===== config.mk =====
export PLATFORM = ihp-sg13g2
export DESIGN_NAME = frame_beat_source
export DESIGN_NICKNAME = d
export VERILOG_FILES = /design/src/rtl/frame_beat_source.sv
export SDC_FILE = /design/constraint.sdc
export NUM_CORES = 1
export LEC_CHECK = 0
export BUFFER_PORTS_ARGS = -buffer_cell sg13g2_buf_1
export CAP_MARGIN = 20
export CORE_ASPECT_RATIO = 0.5
export CORE_MARGIN = 25
export CORE_UTILIZATION = 49
export DETAILED_ROUTE_END_ITERATION = 7
export GPL_TIMING_DRIVEN = 0
export PLACE_DENSITY_LB_ADDON = 0.12
export SYNTH_ARGS = -nofsm -noshare
export SYNTH_HDL_FRONTEND = slang
export SYNTH_SLANG_ARGS = --single-unit

===== constraint.sdc =====
create_clock -name clk -period 13.7 [get_ports clk]
set_clock_uncertainty 0.1 [all_clocks]
set_input_delay 0.685 -clock clk [delete_from_list [all_inputs] [get_ports clk]]
set_output_delay 0.685 -clock clk [all_outputs]
set_load 0.01 [all_outputs]

===== src/rtl/frame_beat_source.sv =====
// frame_beat_source: AXI-Stream video slave to stall-qualified beat stream.
// A 2-entry skid FIFO decouples the slave from downstream hold, the FSM
// locks to start-of-frame, checks row/frame framing on every issued beat
// and appends zero flush rows so the one-row-late convolution can drain.
//
// Handshakes: an input beat transfers on a rising clk edge where
// s_tvalid & s_tready are both high; s_tready is derived from registered
// state only. A downstream beat transfers on every rising edge where
// stall is low; out_frame is then a function of registers only and is
// stable for the whole cycle.
module frame_beat_source #(
    parameter int PIXELS_PER_BEAT = 16,
    parameter int IMAGE_DIM       = 512,
    parameter int DATA_WIDTH      = 8 * PIXELS_PER_BEAT,
    parameter int FLUSH_ROWS      = 1
) (
    input  logic                  clk,
    input  logic                  areset,
    input  logic [DATA_WIDTH-1:0] s_tdata,
    input  logic                  s_tvalid,
    output logic                  s_tready,
    input  logic                  s_tuser,
    input  logic                  s_tlast,
    input  logic                  hold,
    output logic                  stall,
    output logic [DATA_WIDTH-1:0] out_frame,
    output logic                  flush_active,
    output logic                  eol_err,
    output logic                  sof_err,
    input  logic                  clear_err,
    output logic                  frame_done
);

    localparam int COLS        = IMAGE_DIM / PIXELS_PER_BEAT;
    localparam int FRAME_BEATS = IMAGE_DIM * COLS;
    localparam int FLUSH_BEATS = FLUSH_ROWS * COLS;
    localparam int COL_W       = (COLS > 1) ? $clog2(COLS) : 1;
    localparam int ROW_W       = (IMAGE_DIM > 1) ? $clog2(IMAGE_DIM) : 1;
    // Accept counter must be able to hold the terminal value FRAME_BEATS.
    localparam int ACC_W       = $clog2(FRAME_BEATS) + 1;
    localparam int FL_W        = (FLUSH_BEATS > 1) ? $clog2(FLUSH_BEATS) : 1;

    localparam logic [COL_W-1:0] COL_LAST = COL_W'(COLS - 1);
    localparam logic [ROW_W-1:0] ROW_LAST = ROW_W'(IMAGE_DIM - 1);
    localparam logic [ACC_W-1:0] ACC_FULL = ACC_W'(FRAME_BEATS);
    localparam logic [FL_W-1:0]  FL_LAST  = FL_W'(FLUSH_BEATS - 1);

    typedef enum logic [1:0] {
        ST_IDLE   = 2'd0,
        ST_STREAM = 2'd1,
        ST_FLUSH  = 2'd2
    } state_t;

    state_t                state_q, state_d;
    logic [DATA_WIDTH-1:0] fifo_data_q [2];
    logic [DATA_WIDTH-1:0] fifo_data_d [2];
    logic                  fifo_user_q [2];
    logic                  fifo_user_d [2];
    logic                  fifo_last_q [2];
    logic                  fifo_last_d [2];
    logic                  wr_ptr_q, wr_ptr_d;
    logic                  rd_ptr_q, rd_ptr_d;
    logic [1:0]            count_q, count_d;
    logic [ACC_W-1:0]      acc_cnt_q, acc_cnt_d;
    logic [COL_W-1:0]      col_q, col_d;
    logic [ROW_W-1:0]      row_q, row_d;
    logic [FL_W-1:0]       fl_cnt_q, fl_cnt_d;
    logic                  eol_err_q, eol_err_d;
    logic                  sof_err_q, sof_err_d;
    logic                  frame_done_q, frame_done_d;

    logic [DATA_WIDTH-1:0] head_data;
    logic                  head_user;
    logic                  head_last;
    logic                  in_fire;
    logic                  push;
    logic                  pop;
    logic                  eol_set;
    logic                  sof_set;

    assign head_data = fifo_data_q[rd_ptr_q];
    assign head_user = fifo_user_q[rd_ptr_q];
    assign head_last = fifo_last_q[rd_ptr_q];

    // Ready comes from registers only; held low while reset is asserted.
    assign s_tready = ~areset &
                      ((state_q == ST_IDLE) |
                       ((state_q == ST_STREAM) & (count_q != 2'd2) & (acc_cnt_q < ACC_FULL)));

    assign stall        = hold | (state_q == ST_IDLE) | ((state_q == ST_STREAM) & (count_q == 2'd0));
    assign out_frame    = ((state_q == ST_STREAM) && (count_q != 2'd0)) ? head_data : '0;
    assign flush_active = (state_q == ST_FLUSH);
    assign eol_err      = eol_err_q;
    assign sof_err      = sof_err_q;
    assign frame_done   = frame_done_q;
    assign in_fire      = s_tvalid & s_tready;

    // Next-state: FSM, skid FIFO, issue counters and sticky framing checks.
    always_comb begin
        state_d      = state_q;
        fifo_data_d  = fifo_data_q;
        fifo_user_d  = fifo_user_q;
        fifo_last_d  = fifo_last_q;
        wr_ptr_d     = wr_ptr_q;
        rd_ptr_d     = rd_ptr_q;
        count_d      = count_q;
        acc_cnt_d    = acc_cnt_q;
        col_d        = col_q;
        row_d        = row_q;
        fl_cnt_d     = fl_cnt_q;
        frame_done_d = 1'b0;
        push         = 1'b0;
        pop          = 1'b0;
        eol_set      = 1'b0;
        sof_set      = 1'b0;

        case (state_q)
            ST_IDLE: begin
                // Everything before a start-of-frame beat is dropped.
                if (in_fire && s_tuser) begin
                    push      = 1'b1;
                    acc_cnt_d = ACC_W'(1);
                    col_d     = '0;
                    row_d     = '0;
                    state_d   = ST_STREAM;
                end
            end
            ST_STREAM: begin
                if (in_fire) begin
                    push      = 1'b1;
                    acc_cnt_d = acc_cnt_q + ACC_W'(1);
                end
                if (!stall) begin
                    pop     = 1'b1;
                    eol_set = (head_last != (col_q == COL_LAST));
                    sof_set = (head_user != ((col_q == '0) && (row_q == '0)));
                    if (col_q == COL_LAST) begin
                        col_d = '0;
                        if (row_q == ROW_LAST) begin
                            row_d = '0;
                            if (FLUSH_BEATS == 0) begin
                                state_d      = ST_IDLE;
                                frame_done_d = 1'b1;
                            end else begin
                                state_d = ST_FLUSH;
                            end
                        end else begin
                            row_d = row_q + ROW_W'(1);
                        end
                    end else begin
                        col_d = col_q + COL_W'(1);
                    end
                end
            end
            ST_FLUSH: begin
                if (!hold) begin
                    if (fl_cnt_q == FL_LAST) begin
                        fl_cnt_d     = '0;
                        state_d      = ST_IDLE;
                        frame_done_d = 1'b1;
                    end else begin
                        fl_cnt_d = fl_cnt_q + FL_W'(1);
                    end
                end
            end
            default: begin
                state_d = ST_IDLE;
            end
        endcase

        if (push) begin
            fifo_data_d[wr_ptr_q] = s_tdata;
            fifo_user_d[wr_ptr_q] = s_tuser;
            fifo_last_d[wr_ptr_q] = s_tlast;
            wr_ptr_d              = ~wr_ptr_q;
        end
        if (pop) begin
            rd_ptr_d = ~rd_ptr_q;
        end
        case ({push, pop})
            2'b10:   count_d = count_q + 2'd1;
            2'b01:   count_d = count_q - 2'd1;
            default: count_d = count_q;
        endcase

        // A new error in the same cycle wins over clear_err.
        eol_err_d = eol_set | (eol_err_q & ~clear_err);
        sof_err_d = sof_set | (sof_err_q & ~clear_err);
    end

    // State registers; reset discards FIFO contents and all counters.
    always_ff @(posedge clk or posedge areset) begin
        if (areset) begin
            state_q      <= ST_IDLE;
            for (int i = 0; i < 2; i++) begin
                fifo_data_q[i] <= '0;
                fifo_user_q[i] <= 1'b0;
                fifo_last_q[i] <= 1'b0;
            end
            wr_ptr_q     <= 1'b0;
            rd_ptr_q     <= 1'b0;
            count_q      <= 2'd0;
            acc_cnt_q    <= '0;
            col_q        <= '0;
            row_q        <= '0;
            fl_cnt_q     <= '0;
            eol_err_q    <= 1'b0;
            sof_err_q    <= 1'b0;
            frame_done_q <= 1'b0;
        end else begin
            state_q      <= state_d;
            fifo_data_q  <= fifo_data_d;
            fifo_user_q  <= fifo_user_d;
            fifo_last_q  <= fifo_last_d;
            wr_ptr_q     <= wr_ptr_d;
            rd_ptr_q     <= rd_ptr_d;
            count_q      <= count_d;
            acc_cnt_q    <= acc_cnt_d;
            col_q        <= col_d;
            row_q        <= row_d;
            fl_cnt_q     <= fl_cnt_d;
            eol_err_q    <= eol_err_d;
            sof_err_q    <= sof_err_d;
            frame_done_q <= frame_done_d;
        end
    end

endmodule

==> results of run 1 <==
[sequential cells by signal, summed over array words and instances (netlist names)]
register,count
acc_cnt_q,15
col_q,5
count_q,2
eol_err,1
fifo_data_q,256
fifo_last_q,2
fifo_user_q,2
fl_cnt_q,5
frame_done,1
rd_ptr_q,1
row_q,9
sof_err,1
state_q,2
wr_ptr_q,1
[worst max-delay path, stage by stage (launching register included)]
cell	delay [ns]
dfrbpq_1	0.22
nand2b_1	0.09
buf_2	0.08
buf_1	0.16
or2_1	0.13
buf_1	0.08
buf_2	0.10
buf_1	0.26
buf_1	0.18
buf_1	0.20
nor2_1	0.11
buf_1	0.11
[cells by family (layout without fill, tap and decap cells)]
kind of cell / count (synthesis) / count (layout) / synth area share (%)
buf+inv: 103 / 553 / 6.71
simple gates: 377 / 377 / 12.2
xor+xnor: 26 / 26 / 1.43
compound gates: 169 / 169 / 5.86
flops: 303 / 303 / 56.1
mux: 258 / 258 / 17.7
[stage by stage]
stage	power, W	std cells	setup slack (ns)	utilization [%]
CTS	0.00376	1686	10.81	59.3
global placement	0.00292	1504	5.66	53.3
floorplan	0.00260	1236	7.60	-
global route	0.00391	1686	10.64	59.3
finish	0.00373	1686	10.90	59.3
detailed placement	0.00297	1636	10.58	55.1
[power by group through the flow]
stage	clock, W	combinational [W]	sequential, W
final	0.000787	0.00106	0.00189
after global routing	0.000826	0.00117	0.00192
after CTS	0.000795	0.00108	0.00189
after detailed placement	0	0.00107	0.00190
after global placement	0	0.00100	0.00192
after floorplan	0	0.000719	0.00188
[area by class of cell]
type | instances | area share [%]
Clock buffer | 49 | 7.04
Multi-Input combinational cell | 830 | 31.2
Inverter | 9 | 0.155
Timing Repair Buffer | 400 | 9.19
Clock inverter | 1 | 0.0172
Sequential cell | 303 | 47.0
Buffer | 94 | 5.47
[cells in the final DEF (no fill, tap or decap), types with 3 or more instances in the layout]
master,synthesis,routed
nand3b_1,3,3
a21oi_1,138,138
nand2_1,14,14
xor2_1,8,8
buf_1,52,452
buf_16,24,73
buf_8,6,6
nand4_1,9,9
or2_1,3,3
and2_1,8,8
nand3_1,14,14
inv_1,9,10
a21o_1,3,3
nor2b_1,133,133
o21ai_1,27,27
or3_1,3,3
nor3_1,7,7
xnor2_1,18,18
nor2_2,3,3
buf_2,10,10
dfrbpq_1,303,303
nor4_1,5,5
mux2_1,258,258
and4_1,6,6
and3_1,5,5
nand2b_1,7,7
nor2_1,154,154
[layer usage]
metal,share of wire [%],track usage [%],vias up
Metal1,-,-,5359
Metal2,60,24.8,4879
Metal3,38,12.5,134
Metal4,1.7,0.117,0
Metal5,0,0,-
[worst paths after layout]
kind | end | slack, ns | depth (start not counted)
min in group asynchronous | fifo_data_q[248] | 0.96 | 4
min reg2reg | sof_err | 0.19 | 2
max reg2reg | fifo_data_q[175] | 11.07 | 12
max | out_frame[53] | 10.90 | 11
max in group asynchronous | fifo_data_q[97] | 11.71 | 7
min | sof_err | 0.19 | 2
==> impl_metrics.csv, run 1 <==
group,metric,value,unit
layout,multi_input_area,0.00984,mm²
power,worst_ir_drop_vdd,1330,µV
power,clockPowerShare,21.1,%
global_routing,grt_use_total,8.99,%
cts,cts_buffers,47,
floorplanning,start_util,49.7,%
yosys,ys_ff_latch,303,
global_routing,grt_start_max_net_pins,9,
layout,fin_area,0.0316,mm²
sta,rsz0062_at_grt,"no",
cts,cts_tree,"done",
yosys,yosys.cell_count.top_type,"dfrbpq_1",
layout,final_nets,1820,
yosys,yosysSeqAreaShare,56.1,%
placement,place_hpwl,44.8,mm
sta,slew_headroom,69.2,%
sta,finalCriticalPeriod,2.80,ns
power,power_density,118,mW/mm²
run,cap_violations,0,
layout,drive_gt1_share,5.81,%
yosys,syn_nets,1371,
min_path,hp-class,"reg2reg",
cts,clk_path_buf_depth,3,
routing,drt-pass1-iter-count,4,
floorplanning,die_area,0.0812,mm²
floorplanning,core,0.0533,mm²
global_routing,grt_pass1_wl,84.3,mm
worst_setup_path,end_kind,"output pin",
sta,final_hold_viol_count,0,
sta,slew_violations,0,
routing,metal3_length,21.6,mm
layout,area_growth,19.4,%
power,power_frac_seq,50.6,%
floorplanning,rows,43,
floorplanning,io_pins,269,
floorplanning,num_tap_cells,0,
power,switching_share,24.6,%
yosys,synth_area_leader_cell,"dfrbpq_1",
yosys,synth_top_area_share,56.1,%
placement,numPortBuffers,268,
power,leakagePower,1600,nW
cts,cts_sinks,303,
placement,gp_congestion,0.513,
sta,hold_ws,0.193,ns
routing,drt_iter0_drc,419,
yosys,yosys_warnings,1,
layout,regArea,0.0148,mm²
routing,routed_wl,57.2,mm
power,switchingPower,0.000916,W
run_status,status,"complete, no violations",
yosys,synth_area_leaders,"dfrbpq_1, mux2_1, a21oi_1",
sta,worst_pin_slew,0.772,ns
cts,ctsHtreeMaxLevel,3,
routing,drc,0,
worst_setup_path,path_class,"reg2out",
worst_setup_path,worstPathMaxFanout,8,
global_routing,grt_antenna_before_repair,0,
sta,tns,0,ns
power,intPower,0.00281,W
floorplanning,die_y,214,µm
placement,place_area,0.0294,mm²
sta,period_share,20.4,%
worst_setup_path,cp.required,12.91,ns
worst_setup_path,crit_arrival,2.01,ns
yosys,ys_types,32,
yosys,syn-instance-count,1236,
min_path,min_from,"sof_err",
sta,drv_fanout,0,
layout,nFillCells,2685,
yosys,synth_area,0.0265,mm²
yosys,ys.flop_type,"dfrbpq_1",
worst_setup_path,critPathLaunch,"state_q[1]",
cts,postCtsHoldBufs,0,
worst_setup_path,r2r_start,"count_q[0]",
routing,wl_per_cell,33.9,µm
routing,via_per_inst,6.15,
cts,post_cts_resized,0,
routing,vias,10400,
routing,antenna_left,0,
global_routing,grt_pass1_vias,11100,
cts,clk_pin_slew,0.02,ns
yosys,avgSynthCellArea,21.4,µm²
yosys,synthTopCellsByCount,"dfrbpq_1, mux2_1, nor2_1",
cts,post-cts-setup-buffer-count,0,
sta,setup_viol,0,
global_routing,gr-total-overflow,0,
layout,antenna_cells,0,
cts,clkLatencyLatePin,0.27,ns
floorplanning,die_w,379,µm
routing,drt-metal2-wl,34.6,mm
sta,timing.fmax,357,MHz
cts,cts-root-buf,"buf_16",
power,pwr-share-comb,28.3,%
worst_setup_path,worst_setup_path_start_kind,"flop",
routing,wl_metal4,989,µm
No activity file was read; power rests on OpenSTA's default activity.
==> inputs of run 2 (changes only) <==
==> constraint.sdc (replaced) <==
create_clock -name clk -period 2.35 [get_ports clk]
set_clock_uncertainty 0.1 [all_clocks]
set_input_delay 0.1175 -clock clk [delete_from_list [all_inputs] [get_ports clk]]
set_output_delay 0.1175 -clock clk [all_outputs]
set_load 0.01 [all_outputs]
==> run 2 against run 1 <==
Wire length grew 1.6%. Final area grew 6.9%. Combinational power grew to 6.0 times the previous value. Global-route usage grew 0.18 points. Critical path depth grew 1. Largest cell class unchanged. Sequential power grew to 5.8 times the previous value. Core utilization grew 4.1 points. Total power grew to 5.9 times the previous value. Clock-buffer cell count is the same. Flip-flop and latch count is the same. Clock power grew to 5.8 times the previous value.
==> impl_metrics.csv, run 2 (same netlist as run 1, synthesis figures left out) <==
group,metric,value,unit
run_status,status,"complete, no violations",
power,power_frac_seq,50.3,%
worst_setup_path,path_class,"reg2reg",
routing,vias,10700,
power,totalPowerFinal,0.0219,W
layout,layout_common_cells,"buf_1, dfrbpq_1, mux2_1, nor2_1, a21oi_1",
layout,largest_reg_flops,256,
sta,drv_fanout,0,
sta,setup_viol,0,
worst_setup_path,end_kind,"flop",
cts,clkLatencyLatePin,0.27,ns
sta,slew_violations,0,
layout,final_nets,1947,
floorplanning,io_pins,269,
routing,wl_metal4,1.05,mm
placement,numPortBuffers,268,
global_routing,grt_start_max_net_pins,9,
routing,wl_per_cell,32.1,µm
floorplanning,rows,43,
sta,fin_ws,0.135,ns
global_routing,grt_pass1_vias,11600,
power,intPower,0.0165,W
floorplanning,start_util,49.7,%
global_routing,grt_antenna_before_repair,0,
cts,ctsHtreeMaxLevel,3,
floorplanning,die_y,214,µm
global_routing,grt_use_total,9.17,%
floorplanning,core,0.0533,mm²
sta,rsz0062_at_grt,"no",
layout,mostFrequentLayoutCell,"buf_1",
sta,period_share,94.3,%
routing,antenna_left,0,
sta,tns,0,ns
power,leakagePower,1520,nW
cts,clk_path_buf_depth,3,
worst_setup_path,crit_arrival,2.26,ns
placement,place_ws,-0.398,ns
cts,cts-root-buf,"buf_16",
layout,reg.largest.list,"fifo_data_q x256, acc_cnt_q x15, row_q x9",
layout,antenna_cells,0,
routing,drt-metal2-wl,35.6,mm
layout,top_register,"fifo_data_q",
sta,finalCriticalPeriod,2.21,ns
global_routing,gr-total-overflow,0,
floorplanning,die_area,0.0812,mm²
power,worst_ir_drop_vdd,6850,µV
power,switchingPower,0.00538,W
cts,cts_tree,"done",
routing,drt-pass1-iter-count,6,
layout,area_growth,27.6,%
sta,slew_headroom,85.9,%
power,pwr-share-comb,28.9,%
min_path,hp-class,"in2reg",
layout,fin_area,0.0338,mm²
run,cap_violations,0,
floorplanning,die_w,379,µm
layout,drive_gt1_share,6.23,%
sta,timing.fmax,451,MHz
layout,nFillCells,2493,
global_routing,grt_pass1_wl,86.9,mm
cts,cts_buffers,47,
routing,drt_iter0_drc,402,
placement,gp_congestion,0.511,
cts,clk_pin_slew,0.02,ns
sta,worst_pin_slew,0.353,ns
worst_setup_path,cp.required,2.39,ns
placement,place_hpwl,44.9,mm
routing,drc,0,
worst_setup_path,worstPathMaxFanout,8,
placement,place_area,0.0293,mm²
worst_setup_path,worst_setup_path_start_kind,"flop",
routing,via_per_inst,5.90,
layout,regArea,0.0148,mm²
power,power_density,648,mW/mm²
layout,multi_input_area,0.00984,mm²
routing,routed_wl,58.1,mm
floorplanning,num_tap_cells,0,
sta,final_hold_viol_count,0,
power,clockPowerShare,20.9,%
routing,metal3_length,21.4,mm
cts,cts_sinks,303,
cts,post-cts-setup-buffer-count,0,
power,switching_share,24.6,%
## run 2: path summary, 6_finish.rpt
path	startpoint	endpoint	slack [ns]	depth (start not counted)
worst min register to register	fl_cnt_q[2]	fl_cnt_q[2]	0.19	1
worst max register to register	count_q[0]	fifo_data_q[178]	0.14	12
worst max-delay path	count_q[0]	fifo_data_q[178]	0.14	12
min in group asynchronous	areset	fifo_data_q[59]	0.36	4
max in group asynchronous	areset	fifo_data_q[227]	1.08	6
worst min-delay path	hold	state_q[1]	0.16	5
## run 2: routing by layer
metal,track usage (%),part of all wire [%]
Metal2,25.7,61
Metal3,12.3,37
Metal4,0.260,1.8
Metal5,0,0
## run 2: stage by stage
step / util (%) / instances / hold slack, ns
2_1_floorplan: - / 1236 / 0.140
3_3_place_gp: 53.3 / 1504 / 0.182
3_5_place_dp: 55.0 / 1629 / 0.185
4_1_cts: 63.3 / 1813 / 0.0936
5_1_grt: 63.4 / 1813 / 0.149
6_report: 63.4 / 1813 / 0.157
## run 2: power groups by stage
stage | logic (W) | registers [W] | clock network, W
floorplan | 0.00419 | 0.0108 | 0
global placement | 0.00585 | 0.0110 | 0
detailed placement | 0.00624 | 0.0111 | 0
CTS | 0.00641 | 0.0110 | 0.00461
global route | 0.00694 | 0.0112 | 0.00480
finish | 0.00632 | 0.0110 | 0.00457
## run 2: final cells by class
class / instances / area share (%)
flip-flops and latches: 303 / 44.0
plain buffers: 94 / 5.12
repair buffers: 527 / 15.0
clock buffers: 49 / 6.58
clock inverters: 1 / 0.0161
multi-input cells: 830 / 29.1
inverters: 9 / 0.161
## run 2: critical path: stages, from the launching register on
cell and delay (ns):
dfrbpq_1 0.19, buf_8 0.08, nor2b_1 0.04, o21ai_1 0.13, buf_8 0.11, buf_1 0.16, nand2b_2 0.13, nor2_2 0.20
buf_16 0.14, buf_4 0.22, buf_16 0.13, buf_1 0.23, mux2_1 0.23
## run 2: timing repair
action,CTS,global route
setup endpoints to repair,144,129
hold endpoints to repair,262,0
cloned,0,0
hold buffers,134,0
resized for setup,3,12
==> inputs of run 3 (changes only) <==
--- a/config.mk
+++ b/config.mk
@@ -13,6 +13,7 @@
 export DETAILED_ROUTE_END_ITERATION = 7
 export GPL_TIMING_DRIVEN = 0
 export PLACE_DENSITY_LB_ADDON = 0.12
+export REMOVE_ABC_BUFFERS = 1
 export SYNTH_ARGS = -nofsm -noshare
 export SYNTH_HDL_FRONTEND = slang
 export SYNTH_SLANG_ARGS = --single-unit
==> run 3 against run 2 <==
Total power down 2.4%. Setup slack better by 0.029 ns. Fmax up 1.3%. Final area down 4.3%. Die area unchanged. Critical path depth down 1. Critical endpoint is now fifo_data_q[255]. Final cell count down 2.8%. Sequential share of layout area up 2.0 points. Global-route usage down 0.26 points. Core utilization down 2.7 points. Combinational power down 9.0%. Highest routed layer unchanged. Via count down 1.1%.
==> impl_metrics.csv, run 3 (same netlist as run 1, synthesis figures left out) <==
group,metric,value,unit
power,clockPowerShare,21.5,%
layout,mostFrequentLayoutCell,"buf_1",
placement,place_hpwl,43.3,mm
power,worst_ir_drop_vdd,7150,µV
worst_setup_path,cp.required,2.40,ns
sta,timing.fmax,458,MHz
worst_setup_path,path_class,"in2reg",
routing,via_per_inst,6.00,
power,pwr-share-comb,26.9,%
floorplanning,rows,43,
worst_setup_path,cp_slowest_stage_delay,0.36,ns
run,cap_violations,0,
floorplanning,die_y,214,µm
run_status,status,"complete, no violations",
layout,layout_common_cells,"buf_1, dfrbpq_1, mux2_1, nor2_1, a21oi_1",
cts,cts-root-buf,"buf_16",
global_routing,grt_use_total,8.91,%
sta,final_hold_viol_count,0,
routing,routed_wl,56.3,mm
sta,rsz0062_at_grt,"no",
worst_setup_path,worstPathMaxFanout,8,
cts,clk_pin_slew,0.02,ns
global_routing,grt_start_max_net_pins,9,
worst_setup_path,critPathSlowestCell,"dlygate4sd3_1",
sta,setup_viol,0,
cts,ctsHtreeMaxLevel,3,
worst_setup_path,crit_chain,"dlygate4sd3_1, buf_1, or2_1, nand3_1, nand2b_2, nor2_2, buf_1, buf_1, buf_1, buf_1, mux2_1",
power,power_density,662,mW/mm²
floorplanning,start_util,49.7,%
routing,vias,10600,
layout,reg.largest.list,"fifo_data_q x256, acc_cnt_q x15, row_q x9",
power,power_frac_seq,51.6,%
layout,area_growth,22.1,%
floorplanning,io_pins,269,
worst_setup_path,end_kind,"flop",
sta,period_share,93.0,%
floorplanning,die_area,0.0812,mm²
global_routing,grt_pass1_vias,11300,
sta,slew_violations,0,
sta,tns,0,ns
power,intPower,0.0162,W
cts,cts_buffers,47,
global_routing,grt_antenna_before_repair,0,
min_path,hp-class,"in2reg",
sta,finalCriticalPeriod,2.19,ns
cts,cts_tree,"done",
sta,worst_pin_slew,0.287,ns
placement,gp_congestion,0.491,
cts,clk_path_buf_depth,3,
global_routing,gr-total-overflow,0,
routing,drt-pass1-iter-count,4,
power,switchingPower,0.00521,W
sta,slew_headroom,88.5,%
routing,antenna_left,0,
layout,drive_gt1_share,3.58,%
routing,drc,0,
layout,final_nets,1896,
worst_setup_path,crit_arrival,2.23,ns
cts,cts_sinks,303,
sta,fin_ws,0.164,ns
layout,antenna_cells,0,
worst_setup_path,worst_setup_path_start_kind,"input pin",
global_routing,grt_pass1_wl,84.7,mm
floorplanning,core,0.0533,mm²
placement,numPortBuffers,268,
layout,largest_reg_flops,256,
routing,drt_iter0_drc,417,
layout,nFillCells,2653,
worst_setup_path,crit_top_cell,"buf_1",
layout,top_register,"fifo_data_q",
placement,place_ws,-0.135,ns
cts,clkLatencyLatePin,0.27,ns
floorplanning,num_tap_cells,0,
power,switching_share,24.4,%
layout,post-route-util,60.6,%
sta,drv_fanout,0,
routing,wl_per_cell,31.9,µm
power,leakagePower,1560,nW
floorplanning,die_w,379,µm
## run 3: cell count changes in the layout (fill, tap and decap cells not counted)
cell           before  now
buf_16             73   49
buf_2              23    7
buf_4               3    0
buf_8               6    0
dlygate4sd3_1     134  132
inv_1               9   10
inv_4               1    0
## run 3: power by group through the flow
| stage | logic, W | clock network [W] | registers, W |
|---|---|---|---|
| after floorplan | 0.00391 | 0 | 0.0112 |
| after global placement | 0.00507 | 0 | 0.0114 |
| after detailed placement | 0.00569 | 0 | 0.0111 |
| after CTS | 0.00588 | 0.00463 | 0.0110 |
| after global routing | 0.00639 | 0.00483 | 0.0112 |
| final | 0.00575 | 0.00459 | 0.0110 |
## run 3: final timing paths
path,start,cells past startpoint,to,slack [ns]
min in group asynchronous,areset,4,fifo_data_q[54],0.33
worst max register to register,state_q[1],9,fifo_data_q[255],0.21
worst max-delay path,s_tuser,11,fifo_data_q[255],0.16
worst min-delay path,hold,3,state_q[0],0.05
max in group asynchronous,areset,7,fifo_data_q[81],1.06
worst min register to register,eol_err,2,eol_err,0.19
## run 3: what timing repair did
item | CTS | global route
gates resized for setup | 1 | 6
pin swaps | 1 | 0
setup buffers | 1 | 0
hold endpoints to repair | 263 | 0
hold buffers | 132 | 0
setup endpoints to repair | 40 | 47
## run 3: critical path, delay by kind of cell
family / cells / cell delay [ns]
buffers and inverters: 6 / 1.47
AND/OR/NAND/NOR: 4 / 0.43
multiplexers: 1 / 0.22
## run 3: cell type report
cell class                 count  area, µm²  share of cell area [%]
clock buffer                  49       2220                    6.88
clock inverter                 1       5.44                  0.0168
inverter                       9       49.0                   0.152
sequential                   303      14800                    45.9
multi-input combinational    830       9840                    30.5
timing repair buffer         570       5350                    16.5
## run 3: per-layer routing
layer | vias to the layer above | wire [µm] | part of all wire (%) | track usage [%]
Metal1 | 5523 | - | - | -
Metal2 | 4914 | 35200 | 63 | 25.1
Metal3 | 141 | 20300 | 36 | 12.0
Metal4 | 0 | 812 | 1.4 | 0.0637
Metal5 | - | 0 | 0 | 0
## run 3: stage by stage
step / hold WS [ns] / instance area (µm²) / total power (W) / instances
floorplan: 0.140 / 24700 / 0.0151 / 1142
global placement: 0.178 / 26700 / 0.0164 / 1410
detailed placement: 0.180 / 27900 / 0.0168 / 1579
CTS: 0.0178 / 32300 / 0.0215 / 1762
global route: 0.0496 / 32300 / 0.0224 / 1762
finish: 0.0466 / 32300 / 0.0214 / 1762
